==> src/rtl/uop_scheduler.sv <==
// Oldest-ready issue scheduler with register/memory hazard screening and a one-entry issue register.
// Define UOP_SCHED_PERF_EN to add the perf_issued / perf_stalled counters.

// Hazard of one candidate micro-op against the locks held by one older station.
module uop_sched_haz (
   input  logic [2:0]  i_a,
   input  logic [2:0]  i_b,
   input  logic [3:0]  i_d,
   input  logic        i_ld,
   input  logic [13:0] i_lock,
   output logic        o_haz
);
   logic       w_loads;
   logic [3:0] w_wr;
   logic [2:0] w_rd0, w_rd1, w_rd2;
   logic       w_raw, w_waw, w_war, w_mem;

   assign {w_loads, w_wr, w_rd0, w_rd1, w_rd2} = i_lock;

   assign w_raw = w_wr[3] & ((i_a == w_wr[2:0]) | (i_b == w_wr[2:0]));
   assign w_waw = w_wr[3] & i_d[3] & (i_d[2:0] == w_wr[2:0]);
   assign w_war = i_d[3] & ((i_d[2:0] == w_rd0) | (i_d[2:0] == w_rd1) | (i_d[2:0] == w_rd2));
   assign w_mem = i_ld & w_loads;
   assign o_haz = w_raw | w_waw | w_war | w_mem;
endmodule

module uop_scheduler #(
   parameter  int NUM_ST = 4,
   parameter  int UOP_W  = 69,
   parameter  int LOCK_W = 14,
   localparam int IDX_W  = (NUM_ST > 1) ? $clog2(NUM_ST) : 1
) (
   input  logic                      clk,
   input  logic                      a_rst,
   input  logic [NUM_ST-1:0]         st_alloc,
   input  logic [NUM_ST-1:0]         st_ready,
   input  logic [NUM_ST-1:0]         st_will_complete,
   input  logic [NUM_ST*UOP_W-1:0]   st_uop,
   input  logic [NUM_ST*LOCK_W-1:0]  st_lock,
   output logic [NUM_ST-1:0]         sched_ack,
   output logic                      ex_valid,
   output logic [UOP_W-1:0]          ex_uop,
   output logic [IDX_W-1:0]          ex_station,
   input  logic                      ex_ready,
`ifdef UOP_SCHED_PERF_EN
   output logic [15:0]               perf_issued,
   output logic [15:0]               perf_stalled,
`endif
   output logic                      stall_hazard
);
   // Field positions inside the packed uop (LSB of each field)
   localparam int A_LSB  = 18;
   localparam int B_LSB  = 15;
   localparam int D_LSB  = 11;
   localparam int LD_BIT = 2;

   logic [NUM_ST-1:0][UOP_W-1:0]  w_uops;
   logic [NUM_ST-1:0][LOCK_W-1:0] w_locks;

   logic [NUM_ST-1:0]             r_busy;
   // r_older[i][j]: station i was allocated before station j
   logic [NUM_ST-1:0][NUM_ST-1:0] r_older;
   // w_blk[i][j]: busy older station j hazards candidate i
   logic [NUM_ST-1:0][NUM_ST-1:0] w_blk;
   logic [NUM_ST-1:0]             w_haz;
   logic [NUM_ST-1:0]             w_elig;
   logic [NUM_ST-1:0]             w_win;
   logic [IDX_W-1:0]              w_win_idx;
   logic [UOP_W-1:0]              w_win_uop;
   logic                          w_can_accept;
   logic                          w_grant;

   assign w_uops  = st_uop;
   assign w_locks = st_lock;

   genvar gi, gj;
   generate
      for (gi = 0; gi < NUM_ST; gi++) begin : g_st
         for (gj = 0; gj < NUM_ST; gj++) begin : g_vs
            if (gi == gj) begin : g_self
               assign w_blk[gi][gj] = 1'b0;
            end else begin : g_chk
               logic w_h;
               uop_sched_haz u_haz (
                  .i_a    (w_uops[gi][A_LSB +: 3]),
                  .i_b    (w_uops[gi][B_LSB +: 3]),
                  .i_d    (w_uops[gi][D_LSB +: 4]),
                  .i_ld   (w_uops[gi][LD_BIT]),
                  .i_lock (w_locks[gj]),
                  .o_haz  (w_h)
               );
               assign w_blk[gi][gj] = w_h & r_busy[gj] & r_older[gj][gi];
            end
         end
         assign w_haz[gi] = |w_blk[gi];
      end
   endgenerate

   assign w_elig = r_busy & st_ready & ~w_haz;

   // Busy stations are totally ordered by age, so at most one survives this filter
   always_comb begin
      w_win = '0;
      for (int i = 0; i < NUM_ST; i++) begin
         w_win[i] = w_elig[i];
         for (int j = 0; j < NUM_ST; j++)
            if (j != i && w_elig[j] && r_older[j][i]) w_win[i] = 1'b0;
      end
   end

   always_comb begin
      w_win_idx = '0;
      w_win_uop = '0;
      for (int i = 0; i < NUM_ST; i++) begin
         if (w_win[i]) begin
            w_win_idx = IDX_W'(i);
            w_win_uop = w_uops[i];
         end
      end
   end

   assign w_can_accept = ~ex_valid | ex_ready;
   assign sched_ack    = w_can_accept ? w_win : '0;
   assign w_grant      = |sched_ack;
   assign stall_hazard = (|(r_busy & st_ready)) & ~(|w_elig);

   // Allocation outranks completion when both hit the same station
   always_ff @(posedge clk or posedge a_rst) begin
      if (a_rst) begin
         r_busy  <= '0;
         r_older <= '0;
      end else begin
         for (int i = 0; i < NUM_ST; i++) begin
            if (st_alloc[i])
               r_busy[i] <= 1'b1;
            else if (sched_ack[i] && st_will_complete[i])
               r_busy[i] <= 1'b0;
         end
         for (int k = 0; k < NUM_ST; k++) begin
            if (st_alloc[k]) begin
               r_older[k] <= '0;
               for (int j = 0; j < NUM_ST; j++)
                  if (j != k) r_older[j][k] <= r_busy[j];
            end
         end
      end
   end

   always_ff @(posedge clk or posedge a_rst) begin
      if (a_rst) begin
         ex_valid   <= 1'b0;
         ex_uop     <= '0;
         ex_station <= '0;
      end else if (w_grant) begin
         ex_valid   <= 1'b1;
         ex_uop     <= w_win_uop;
         ex_station <= w_win_idx;
      end else if (ex_ready) begin
         ex_valid   <= 1'b0;
      end
   end

`ifdef UOP_SCHED_PERF_EN
   always_ff @(posedge clk or posedge a_rst) begin
      if (a_rst) begin
         perf_issued  <= '0;
         perf_stalled <= '0;
      end else begin
         if (w_grant)      perf_issued  <= perf_issued + 16'd1;
         if (stall_hazard) perf_stalled <= perf_stalled + 16'd1;
      end
   end
`endif

endmodule

==> config.mk <==
export PLATFORM = ihp-sg13g2
export DESIGN_NAME = uop_scheduler
export DESIGN_NICKNAME = d
export VERILOG_FILES = /design/src/rtl/uop_scheduler.sv
export SDC_FILE = /design/constraint.sdc
export NUM_CORES = 1
export LEC_CHECK = 0
export ABC_CLOCK_PERIOD_IN_PS = 4900
export BUFFER_PORTS_ARGS = -buffer_cell sg13g2_buf_2
export CAP_MARGIN = 20
export CORE_AREA = 17 17 187 190
export DETAILED_ROUTE_END_ITERATION = 7
export DIE_AREA = 0 0 204 207
export PLACE_DENSITY = 0.88
export SLEW_MARGIN = 5
export SYNTH_ARGS = -nofsm -noshare
export SYNTH_HDL_FRONTEND = slang
export SYNTH_SLANG_ARGS = --single-unit
export TNS_END_PERCENT = 5
==> constraint.sdc <==
create_clock -name clk -period 4.9 [get_ports clk]
set_input_delay 0.98 -clock clk [delete_from_list [all_inputs] [get_ports clk]]
set_output_delay 0.98 -clock clk [all_outputs]
set_load 0.005 [all_outputs]
== Yosys cells after proc, flatten, opt, wreduce, memory -nomap -nowiden ==
Cells that the tools add are included.
Widths: inputs -> output; s select.

* Equality and inequality tests: 72
* Mux-type cells: 44
* Bitwise gates (word level): 163
* Reductions and logical operators: 34

{| class="wikitable"
|+ Operators with widths
! kind !! count
|-
| $mux 69 || 4
|-
| $eq 3x3->1 || 72
|-
| $and 1x1->1 || 85
|-
| $or 1x1->1 || 73
|-
| $mux 1 || 33
|-
| $reduce_bool 2->1 || 11
|-
| $logic_and 1x1->1 || 16
|-
| $mux 4 || 4
|-
| $reduce_or 3->1 || 4
|-
| $reduce_or 4->1 || 3
|-
| $and 4x4->4 || 2
|-
| $mux 5 || 1
|-
| $mux 2 || 2
|-
| $not 4->4 || 1
|-
| $not 1->1 || 2
|}

* Register bits after elaboration: 88
* Output and inout port bits: 77

== Depth between registers and ports, before layout ==
Gate-level depths: netlist of run 1.

* Depth after elaboration: 19
* Mapped depth: 17

== By module ==
A second synthesis of run 1 with hierarchy kept.

* Cell total of the unflattened synthesis: 1126
* Area, all modules: 15645.6 um^2

{| class="wikitable"
|+ By module, submodules not included
! module !! instances !! cells each !! area each (um^2) !! seq. area each (um^2)
|-
| uop_scheduler || 1 || 706 || 10746.7 || 4311.0
|-
| uop_sched_haz || 12 || 35 || 408.2 || 0.0
|}

== Worst setup path after synthesis of run 1 ==
No wires, ideal clock.

* Kind: in2out
* Start point: input st_uop[149]
* End point: output sched_ack[2]
* Data arrival time: 2.345 ns
* Data required time: 3.920 ns
* Path slack: 1.575 ns
* Stages on the path: 12
* Cell sequence: buf_4 -> buf_8 -> xnor2_1 -> nand4_1 -> nand3_1 -> a221oi_1 -> a21o_2 -> nand3_1 -> nor4_2 -> buf_8 -> buf_2 -> and2_1

* Word-level cells in the longest chain between the ends: 15
* Elaborated cells on any way between the ends: 46
* Those cells by class: 12 x eq/ne; 4 x mux; 29 x bitwise; 1 x reduce/logical

{| class="wikitable"
|+ Ends and longest elaborated chain
! item !! line !! source
|-
| start, declared || 38 || <nowiki>input logic [NUM_ST*UOP_W-1:0] st_uop,</nowiki>
|-
| $eq 3x3->1 || 22 || <nowiki>assign w_war = i_d[3] & ((i_d[2:0] == w_rd0) | (i_d[2:0] == w_rd1) | (i_d[2:0] == w_rd2));</nowiki>
|-
| $or 1x1->1 (2 in series) || 22 ||
|-
| $and 1x1->1 || 22 ||
|-
| $or 1x1->1 (2 in series) || 24 || <nowiki>assign o_haz = w_raw | w_waw | w_war | w_mem;</nowiki>
|-
| $and 1x1->1 (2 in series) || 92 || <nowiki>assign w_blk[gi][gj] = w_h & r_busy[gj] & r_older[gj][gi];</nowiki>
|-
| $reduce_or 3->1 (*) || 95 || <nowiki>assign w_haz[gi] = |w_blk[gi];</nowiki>
|-
| $not 4->4 (*) || 99 || <nowiki>assign w_elig = r_busy & st_ready & ~w_haz;</nowiki>
|-
| $and 4x4->4 (*) || 99 ||
|-
| $mux 1 (*) (3 in series) || 107 || <nowiki>if (j != i && w_elig[j] && r_older[j][i]) w_win[i] = 1'b0;</nowiki>
|-
| $mux 4 (*) || 123 || <nowiki>assign sched_ack = w_can_accept ? w_win : '0;</nowiki>
|-
| end, declared || 40 || <nowiki>output logic [NUM_ST-1:0] sched_ack,</nowiki>
|}

Mark *: on every way between the ends. The rest lies on a longest branch, timed or not.

== Worst setup path in the final report of run 1 ==
* Start point: input st_lock[51]
* End point: output sched_ack[1]

* Word-level cells in the longest chain between the ends: 16
* Elaborated cells on any way between the ends: 44
* Those cells by class: 9 x eq/ne; 4 x mux; 26 x bitwise; 5 x reduce/logical

{| class="wikitable"
|+ Ends and longest elaborated chain
! item !! line !! source
|-
| start, declared || 39 || <nowiki>input logic [NUM_ST*LOCK_W-1:0] st_lock,</nowiki>
|-
| $eq 3x3->1 || 20 || <nowiki>assign w_raw = w_wr[3] & ((i_a == w_wr[2:0]) | (i_b == w_wr[2:0]));</nowiki>
|-
| $or 1x1->1 || 20 ||
|-
| $and 1x1->1 || 20 ||
|-
| $or 1x1->1 (3 in series) || 24 ||
|-
| $and 1x1->1 (2 in series) || 92 ||
|-
| $reduce_or 3->1 || 95 ||
|-
| $not 4->4 (*) || 99 ||
|-
| $and 4x4->4 (*) || 99 ||
|-
| $logic_and 1x1->1 || 107 ||
|-
| $mux 1 || 107 ||
|-
| $mux 1 (*) (2 in series) || 107 ||
|-
| $mux 4 (*) || 123 ||
|}

Marks and branches as above.

==> results of run 1 <==
path summary, 6_finish.rpt:
| path | startpoint | to | cells after the start |
|---|---|---|---|
| max | st_lock[51] | sched_ack[1] | 12 |
| min | ex_uop[66] | ex_uop[66] | 2 |
| max reg2reg | r_busy[2] | ex_uop[21] | 14 |
| min reg2reg | ex_uop[66] | ex_uop[66] | 2 |
| max in group asynchronous | a_rst | ex_uop[55] | 6 |
| min in group asynchronous | a_rst | ex_uop[26] | 2 |
per-layer routing:
layer / wire length (microns) / vias up / global-route usage
Metal1: - / 4970 / -
Metal2: 23300 / 4890 / 0.388
Metal3: 25000 / 646 / 0.263
Metal4: 4400 / 20 / 0.00953
Metal5: 153 / - / 0
critical path, stage by stage:
cell and delay [ps]:
buf_2 70, buf_1 230, xnor2_1 130, nand4_1 80, nand3_1 120, a221oi_1 250
o21ai_1 170, or3_1 190, nor4_1 420, buf_1 250, and2_1 130, buf_2 80
flip-flops by register name (all words and copies together), names as in the netlist:
| register | flops |
|---|---|
| r_busy | 4 |
| ex_station | 2 |
| ex_uop | 69 |
| ex_valid | 1 |
| r_older | 12 |
cells in the final DEF (no fill, tap or decap), types with 3 or more instances in the layout:
master    netlist  layout
buf_2          28     428
xnor2_1       209     209
buf_1          49     149
nand3_1       143     143
o21ai_1       141     141
dfrbpq_1       88      88
a21o_1         78      78
nand2b_1       74      74
a221oi_1       73      73
nand2_1        36      36
a21oi_1        31      31
nand4_1        25      25
inv_1          17      25
buf_16          0      16
nor3_1         10      10
nor4_1         10      10
and2_1          9       9
nor2_1          6       6
nand3b_1        4       4
and4_1          4       4
a22oi_1         4       4
xor2_1          3       3
or4_1           3       3
cell families (layout without fill, tap and decap cells):
family | count (synthesis) | count (layout) | share of synthesized area
xor+xnor | 212 | 212 | 0.196
buf+inv | 139 | 619 | 0.0963
flops | 88 | 88 | 0.275
compound gates | 328 | 328 | 0.234
simple gates | 334 | 334 | 0.198
power groups by stage:
stage	Clock [W]	Combinational [W]	Sequential, W
finish	0.000728	0.00133	0.00142
global route	0.000760	0.00144	0.00143
CTS	0.000733	0.00130	0.00141
detailed placement	0	0.00129	0.00142
global placement	0	0.00126	0.00141
floorplan	0	0.000747	0.00141
per-stage QoR:
stage                     power, W  hold slack, ps
after floorplan            0.00216             268
after global placement     0.00268             274
after detailed placement   0.00272             279
after CTS                  0.00345             287
after global routing       0.00363             304
final                      0.00347             284
cell type report:
type / instances / area, sq um / area share
Sequential cell: 88 / 4310 / 0.215
Inverter: 17 / 92.5 / 0.00462
Clock buffer: 17 / 749 / 0.0374
Multi-Input combinational cell: 874 / 9860 / 0.492
Timing Repair Buffer: 577 / 4960 / 0.248
Clock inverter: 8 / 43.5 / 0.00218
==> out/metrics.yaml, run 1 <==
status: "finished, violations left"
drc: 0
yosysMostFrequentCell: "xnor2_1"
grt_pass1_vias: 10126
final_layout_size_suffix_gt1_frac: 0.285
ant_nets: 0
coreArea_sq_um: 28800
yosysSeqAreaShare: 0.275
netlist_area_sq_um: 15700
synth_common_cells: "209 x xnor2_1, 143 x nand3_1, 141 x o21ai_1"
synth_top_area_share: 0.275
cp-end-kind: "primary output"
worst_pin_slew_ps: 774
hpwl_microns: 44900
drt_iter0_markers: 914
clock_sinks: 88
clkPwrFrac: 0.210
cts_buffers: 17
p_sw_frac: 0.316
num_io_pins: 424
p_per_area_nw_per_um2: 174
intPower_w: 0.00237
min_period_ps: 4080
netlist_instances: 1101
fin_skew_ps: 14.4
clockBufferDepth: 2
wirelength_microns: 52800
fmax_ghz: 0.245
final_util: 0.695
via_per_inst: 6.66
setup_tns_ps: 0
num_rows: 45
required_ps: 3920
place_worst_setup_slack_ps: 817
clk_pin_slew_ps: 30
p_switching_w: 0.00110
dp.cells: 1556
areaGrowthSynthToFinish_pct: 27.7
total_leakage_power_nw: 706
violations: "fanout limit"
ys_ff_latch: 88
port_buffers: 423
overflow: 0
final_cells: 1581
pwr-share-comb: 0.382
syn-num-nets: 1448
h-tree-depth: 4
ys_warn_count: 1
path_class: "in2out"
startpoint_type: "input pin"
synth_top_area_cell: "dfrbpq_1"
fp.dieW_microns: 204
cts_root_buf: "buf_8"
grt_max_degree: 17
rrSetupSlack_ps: 1950
design.die.area_sq_um: 42200
ir_worst_vdd_v: 0.00307
fin_ws_ps: 825
post-route-period-util: 0.832
antenna_found_initial: 0
cts_hold_buf: 0
ys.flop_type: "dfrbpq_1"
slew-limit-headroom: 0.691
num_vias: 10526
pwr-share-seq: 0.408
grtUsageTotal: 0.161
arrival_ps: 3100
fill_cells: 1372
firstDrtPassIters: 5
yosysUniqueCellTypes: 32
path_max_fanout: 8
grt_pass1_wl_microns: 77000
antenna_cells: 0
die_h_microns: 207
nNetsFinal: 1922
insertion_delay_ps: 300
hold_viol_final: 0
cts_tree: "done"
fanout_violations: 1
yosys-top-cells-area: "dfrbpq_1 27%, xnor2_1 19%, nand3_1 8.3%"
cts_resized: 0
hp-class: "reg2reg"
routedWlPerCell_microns: 33.4
dpl_cell_area_sq_um: 19200
cap_violations: 0
slew_viol_final: 0
taps: 0
rsz0062_at_grt: "no"
gp_congestion: 0.608
avgSynthCellArea_sq_um: 14.2
initial_utilization: 0.544
post-cts-setup-buffers: 0
setup_viol: 0
stdcell_area_sq_um: 20000
No activity file was read; power rests on OpenSTA's default activity.
==> inputs of run 2 (changes only) <==
--- a/config.mk
+++ b/config.mk
@@ -5,13 +5,13 @@
 export SDC_FILE = /design/constraint.sdc
 export NUM_CORES = 1
 export LEC_CHECK = 0
-export ABC_CLOCK_PERIOD_IN_PS = 4900
+export ABC_CLOCK_PERIOD_IN_PS = 3300
 export BUFFER_PORTS_ARGS = -buffer_cell sg13g2_buf_2
 export CAP_MARGIN = 20
-export CORE_AREA = 17 17 187 190
+export CORE_AREA = 17 17 203 206
 export DETAILED_ROUTE_END_ITERATION = 7
-export DIE_AREA = 0 0 204 207
-export PLACE_DENSITY = 0.88
+export DIE_AREA = 0 0 220 223
+export PLACE_DENSITY = 0.78
 export SLEW_MARGIN = 5
 export SYNTH_ARGS = -nofsm -noshare
 export SYNTH_HDL_FRONTEND = slang
==> constraint.sdc (replaced) <==
create_clock -name clk -period 3.3 [get_ports clk]
set_input_delay 0.66 -clock clk [delete_from_list [all_inputs] [get_ports clk]]
set_output_delay 0.66 -clock clk [all_outputs]
set_load 0.005 [all_outputs]
==> run 2 against run 1 <==
The run still ends with fanout limit unresolved. Critical path depth is the same. Die area grew 16%. Sequential share of layout area shrank 0.16 points. First-iteration DRC count shrank 10%. Final cell count grew 0.63%. Non-clock buffer count grew 10. Clock-buffer cell count is the same. Cell area grew 0.77%. Critical endpoint unchanged. Largest power group unchanged.
==> out/metrics.yaml, run 2 (same netlist as run 1, synthesis figures left out) <==
grt_pass1_wl_microns: 77600  # +0.75%
taps: 0  # unchanged
r2r_end: "ex_uop[34]"
gp_congestion: 0.614  # +0.87%
cap_violations: 0  # unchanged
pwr-share-comb: 0.383  # about the same
coreArea_sq_um: 34300  # +19%
port_buffers: 423  # unchanged
initial_utilization: 0.457  # -0.0871
intPower_w: 0.00355  # +50%
grt_max_degree: 17  # unchanged
grtUsageTotal: 0.139  # -0.0223
cts_root_buf: "buf_8"
cts_hold_buf: 0  # unchanged
antenna_cells: 0  # unchanged
design.die.area_sq_um: 49100  # +16%
cts_buffers: 17  # unchanged
fanout_violations: 1  # unchanged
fmax_ghz: 0.328
wirelength_microns: 53500  # +1.3%
routedWlPerCell_microns: 33.6  # +0.64%
h-tree-depth: 4  # unchanged
die_h_microns: 223  # +7.7%
fin_ws_ps: 252  # -572 ps
total_leakage_power_nw: 1020  # +44%
drc: 0  # unchanged
num_vias: 10264  # -2.5%
post-route-period-util: 0.924
startpoint_type: "input pin"
largest_register_ffs: 69  # unchanged
firstDrtPassIters: 5  # unchanged
p_sw_frac: 0.315  # -0.00110
clockBufferDepth: 2  # unchanged
setup_tns_ps: 0  # unchanged
slew_viol_final: 0  # unchanged
areaGrowthSynthToFinish_pct: 28.7
pwr-share-seq: 0.407  # about the same
worst_pin_slew_ps: 403  # -371 ps
nNetsFinal: 1932  # +0.52%
clk_pin_slew_ps: 30  # about the same
path_max_fanout: 8  # unchanged
worstSetupStartpoint: "st_uop[81]"
crit_end: "sched_ack[1]"
overflow: 0  # unchanged
num_rows: 49  # +8.9%
fin_skew_ps: 11.1  # -3.35 ps
path_class: "in2out"
insertion_delay_ps: 300  # about the same
cts_resized: 0  # unchanged
status: "finished, violations left"
setup_viol: 0  # unchanged
rrSetupSlack_ps: 860  # -1090 ps
ir_worst_vdd_v: 0.00368  # +20%
worstReg2RegStart: "r_busy[0]"
fill_cells: 1898  # +38%
slew-limit-headroom: 0.839  # +0.148
layout_common_cells: "442 x buf_2, 209 x xnor2_1, 143 x nand3_1"
hpwl_microns: 45600  # +1.4%
clock_sinks: 88  # unchanged
arrival_ps: 2390  # -710 ps
final_common_cell: "buf_2"
via_per_inst: 6.45  # -3.1%
p_per_area_nw_per_um2: 257  # +48%
post-cts-setup-buffers: 0  # unchanged
hp-class: "reg2reg"
rsz0062_at_grt: "no"
place_worst_setup_slack_ps: 119  # -698 ps
antenna_found_initial: 0  # unchanged
cts_tree: "done"
final_layout_size_suffix_gt1_frac: 0.294  # +0.00952
hold_viol_final: 0  # unchanged
reg2reg_depth: 12  # -2
drt_iter0_markers: 823  # -10%
reg_top3: "ex_uop x69, r_older x12, r_busy x4"
required_ps: 2640  # -1280 ps
fp.dieW_microns: 220  # +7.8%
final_util: 0.588  # -0.107
violations: "fanout limit"
num_io_pins: 424  # unchanged
ant_nets: 0  # unchanged
grt_pass1_vias: 10353  # +2.2%
clkPwrFrac: 0.209  # about the same
min_period_ps: 3050
cp-end-kind: "primary output"
regMostFlops: "ex_uop"
p_switching_w: 0.00163  # +49%
-- run 2: cell count changes in the layout (fill, tap and decap cells not counted) --
cell / previous run / this run
buf_1: 149 / 141
buf_2: 428 / 442
buf_4: 0 / 1
buf_8: 1 / 4
-- run 2: how the worst min path moves through the flow --
stage                        from       endpoint  slack [ps]  cells past startpoint
detailed placement     ex_uop[53]     ex_uop[53]         280                      2
finish                 ex_uop[66]     ex_uop[66]         290                      2
global route            ex_uop[4]      ex_uop[4]         310                      2
floorplan           ex_station[1]  ex_station[1]         270                      2
global placement       ex_uop[38]     ex_uop[38]         280                      2
CTS                    ex_uop[66]     ex_uop[66]         290                      2
-- run 2: per-stage QoR --
| stage | instance area (sq um) | hold WS (ps) | instances | power [W] |
|---|---|---|---|---|
| 2_1_floorplan | 15700 | 268 | 1101 | 0.00320 |
| 6_report | 20200 | 289 | 1591 | 0.00519 |
| 3_3_place_gp | 19400 | 279 | 1566 | 0.00403 |
| 3_5_place_dp | 19400 | 282 | 1566 | 0.00408 |
| 5_1_grt | 20200 | 306 | 1591 | 0.00545 |
| 4_1_cts | 20200 | 291 | 1591 | 0.00518 |
-- run 2: layout make-up --
type,count,area (sq um),share of cell area
Multi-Input combinational cell,874,9860,0.489
Clock inverter,8,43.5,0.00216
Clock buffer,17,749,0.0371
Sequential cell,88,4310,0.214
Timing Repair Buffer,587,5120,0.254
Inverter,17,92.5,0.00459
-- run 2: power by group through the flow --
stage / clock network [W] / logic (W) / registers, W
after floorplan: 0 / 0.00111 / 0.00209
after global placement: 0 / 0.00192 / 0.00211
after detailed placement: 0 / 0.00196 / 0.00212
after CTS: 0.00110 / 0.00197 / 0.00211
after global routing: 0.00114 / 0.00218 / 0.00214
final: 0.00108 / 0.00199 / 0.00211
-- run 2: worst max-delay path, cell delays in order --
cell and delay (ps):
buf_2 120, buf_2 180, xnor2_1 120, nand3_1 50, nand3_1 140, a221oi_1 210
o21ai_1 160, or3_1 180, nor4_1 150, buf_1 190, and2_1 150, buf_2 90
-- run 2: routing by layer --
metal   up-vias  GRT usage  wire, microns
Metal4        4    0.00808           2530
Metal1     4989          -              -
Metal5        -   0.000853             84
Metal2     4856      0.321          24700
Metal3      415      0.236          26300
==> inputs of run 3 (changes only) <==
--- a/config.mk
+++ b/config.mk
@@ -8,10 +8,12 @@
 export ABC_CLOCK_PERIOD_IN_PS = 3300
 export BUFFER_PORTS_ARGS = -buffer_cell sg13g2_buf_2
 export CAP_MARGIN = 20
-export CORE_AREA = 17 17 203 206
+export CELL_PAD_IN_SITES_DETAIL_PLACEMENT = 0
+export CELL_PAD_IN_SITES_GLOBAL_PLACEMENT = 1
+export CORE_AREA = 17 17 233 236
 export DETAILED_ROUTE_END_ITERATION = 7
-export DIE_AREA = 0 0 220 223
-export PLACE_DENSITY = 0.78
+export DIE_AREA = 0 0 250 253
+export PLACE_DENSITY_LB_ADDON = 0.1
 export SLEW_MARGIN = 5
 export SYNTH_ARGS = -nofsm -noshare
 export SYNTH_HDL_FRONTEND = slang
==> run 3 against run 2 <==
The flow still finishes with violations (fanout limit). Via count decreased by 3.8%. Routed wire length up 6.1%. Final cell count increased by 0.63%. Worst hold slack barely moved. Largest cell class unchanged.
==> out/metrics.yaml, run 3 (same netlist as run 1, synthesis figures left out) <==
status: "finished, violations left"
violations: "fanout limit"
r2r_end: "ex_uop[28]"
highest_layer: "Metal5"
grtUsageTotal: 0.113  # -0.0260
rsz0062_at_grt: "no"
taps: 0  # unchanged
fmax_ghz: 0.322  # -1.8%
min_period_ps: 3110  # +57.4 ps
path_class: "in2out"
cts_tree: "done"
startpoint_type: "input pin"
clock_sinks: 88  # unchanged
post-route-period-util: 0.941  # +0.0174
cts_hold_buf: 0  # unchanged
worst_pin_slew_ps: 310  # -93.2 ps
antenna_found_initial: 0  # unchanged
cp-end-kind: "primary output"
via_per_inst: 6.17  # -4.4%
rrSetupSlack_ps: 820  # -40 ps
post-cts-setup-buffers: 0  # unchanged
coreArea_sq_um: 46400  # +35%
regMostFlops: "ex_uop"
whs_path_depth: 2  # unchanged
largest_register_ffs: 69  # unchanged
final_common_cell: "buf_2"
dp.cells: 1575  # +0.57%
initial_utilization: 0.338  # -0.119
fp.dieW_microns: 250  # +14%
overflow: 0  # unchanged
route.metal4.wl_microns: 1690  # -33%
worstReg2RegStart: "r_older[11]"
cts_root_buf: "buf_8"
worstSetupStartpoint: "st_uop[80]"
drc: 0  # unchanged
wirelength_microns: 56800  # +6.1%
routedWlPerCell_microns: 35.5  # +5.5%
die_h_microns: 253  # +13%
num_rows: 57  # +16%
num_io_pins: 424  # unchanged
antenna_cells: 0  # unchanged
hold_viol_final: 0  # unchanged
clk_pin_slew_ps: 30  # about the same
gp_congestion: 0.575  # -6.3%
wl_metal2_microns: 28600  # +16%
cts_resized: 0  # unchanged
hpwl_microns: 48700  # +6.8%
p_per_area_nw_per_um2: 257  # about the same
path_max_fanout: 8  # unchanged
slew_viol_final: 0  # unchanged
h-tree-depth: 4  # unchanged
layout_common_cells: "445 x buf_2, 209 x xnor2_1, 143 x nand3_1"
required_ps: 2640  # about the same
reg_top3: "ex_uop x69, r_older x12, r_busy x4"
setup_tns_ps: 0  # unchanged
stdcell_area_sq_um: 20300  # +0.69%
areaGrowthSynthToFinish_pct: 29.6
hp-class: "reg2reg"
reg2reg_depth: 14  # +2
design.die.area_sq_um: 63300  # +29%
hp-start: "ex_uop[67]"
port_buffers: 423  # unchanged
dpl_cell_area_sq_um: 19500  # +0.68%
final_cells: 1601  # +0.63%
holdPathEnd: "ex_uop[67]"
total_leakage_power_nw: 1740  # +71%
grt_pass1_vias: 10145  # -2.0%
nNetsFinal: 1942  # +0.52%
wl_metal3_microns: 26500  # +1.0%
drt_iter0_markers: 623  # -24%
grt_pass1_wl_microns: 80400  # +3.6%
fin_skew_ps: 10.2  # -0.881 ps
cap_violations: 0  # unchanged
grt_max_degree: 17  # unchanged
setup_viol: 0  # unchanged
slew-limit-headroom: 0.876  # +0.0372
final_layout_size_suffix_gt1_frac: 0.298  # +0.00378
firstDrtPassIters: 4  # -1
arrival_ps: 2450  # +60 ps
fanout_violations: 1  # unchanged
ant_nets: 0  # unchanged
num_vias: 9879  # -3.8%
cts_buffers: 17  # unchanged
insertion_delay_ps: 300  # about the same
clockBufferDepth: 2  # unchanged
ir_worst_vdd_v: 0.00415  # +13%
==> run 3: worst max-delay path by stage <==
| stage | end | slack, ps |
|---|---|---|
| final | sched_ack[1] | 190 |
| after global routing | sched_ack[1] | 30 |
| after detailed placement | ex_uop[36] | 60 |
| after floorplan | sched_ack[2] | 610 |
| after global placement | ex_uop[36] | 80 |
| after CTS | sched_ack[2] | 160 |
==> run 3: critical path, stage by stage <==
cell and delay [ps]:
buf_2 110, buf_2 170, xnor2_1 120, nand3_1 50, nand3_1 100, a221oi_1 280, o21ai_1 170, or3_1 180
nor4_1 150, buf_1 200, and2_1 150, buf_2 90
==> run 3: layer usage <==
| layer | global-route usage | vias up |
|---|---|---|
| Metal5 | 0 | - |
| Metal4 | 0.000874 | 2 |
| Metal3 | 0.188 | 263 |
| Metal2 | 0.271 | 4601 |
| Metal1 | - | 5013 |
==> run 3: metrics by stage <==
step | setup WS [ps] | util | total power [W] | hold WS, ps
floorplan | 615 | - | 0.00320 | 268
global placement | 77.9 | 0.420 | 0.00414 | 272
detailed placement | 62.1 | 0.420 | 0.00414 | 275
CTS | 162 | 0.437 | 0.00525 | 286
global route | 34.6 | 0.437 | 0.00552 | 301
finish | 195 | 0.437 | 0.00522 | 289
==> run 3: layout make-up <==
type | count | area [sq um]
clock inverters | 8 | 43.5
repair buffers | 597 | 5260
clock buffers | 17 | 749
flip-flops and latches | 88 | 4310
inverters | 17 | 92.5
multi-input cells | 874 | 9860
fillers | 3018 | 26100
==> run 3: power breakdown <==
part / internal [W] / switching (W) / total [W]
Combinational: 0.000875 / 0.00115 / 0.00202
Clock: 0.000733 / 0.000355 / 0.00109
Sequential: 0.00197 / 0.000140 / 0.00211
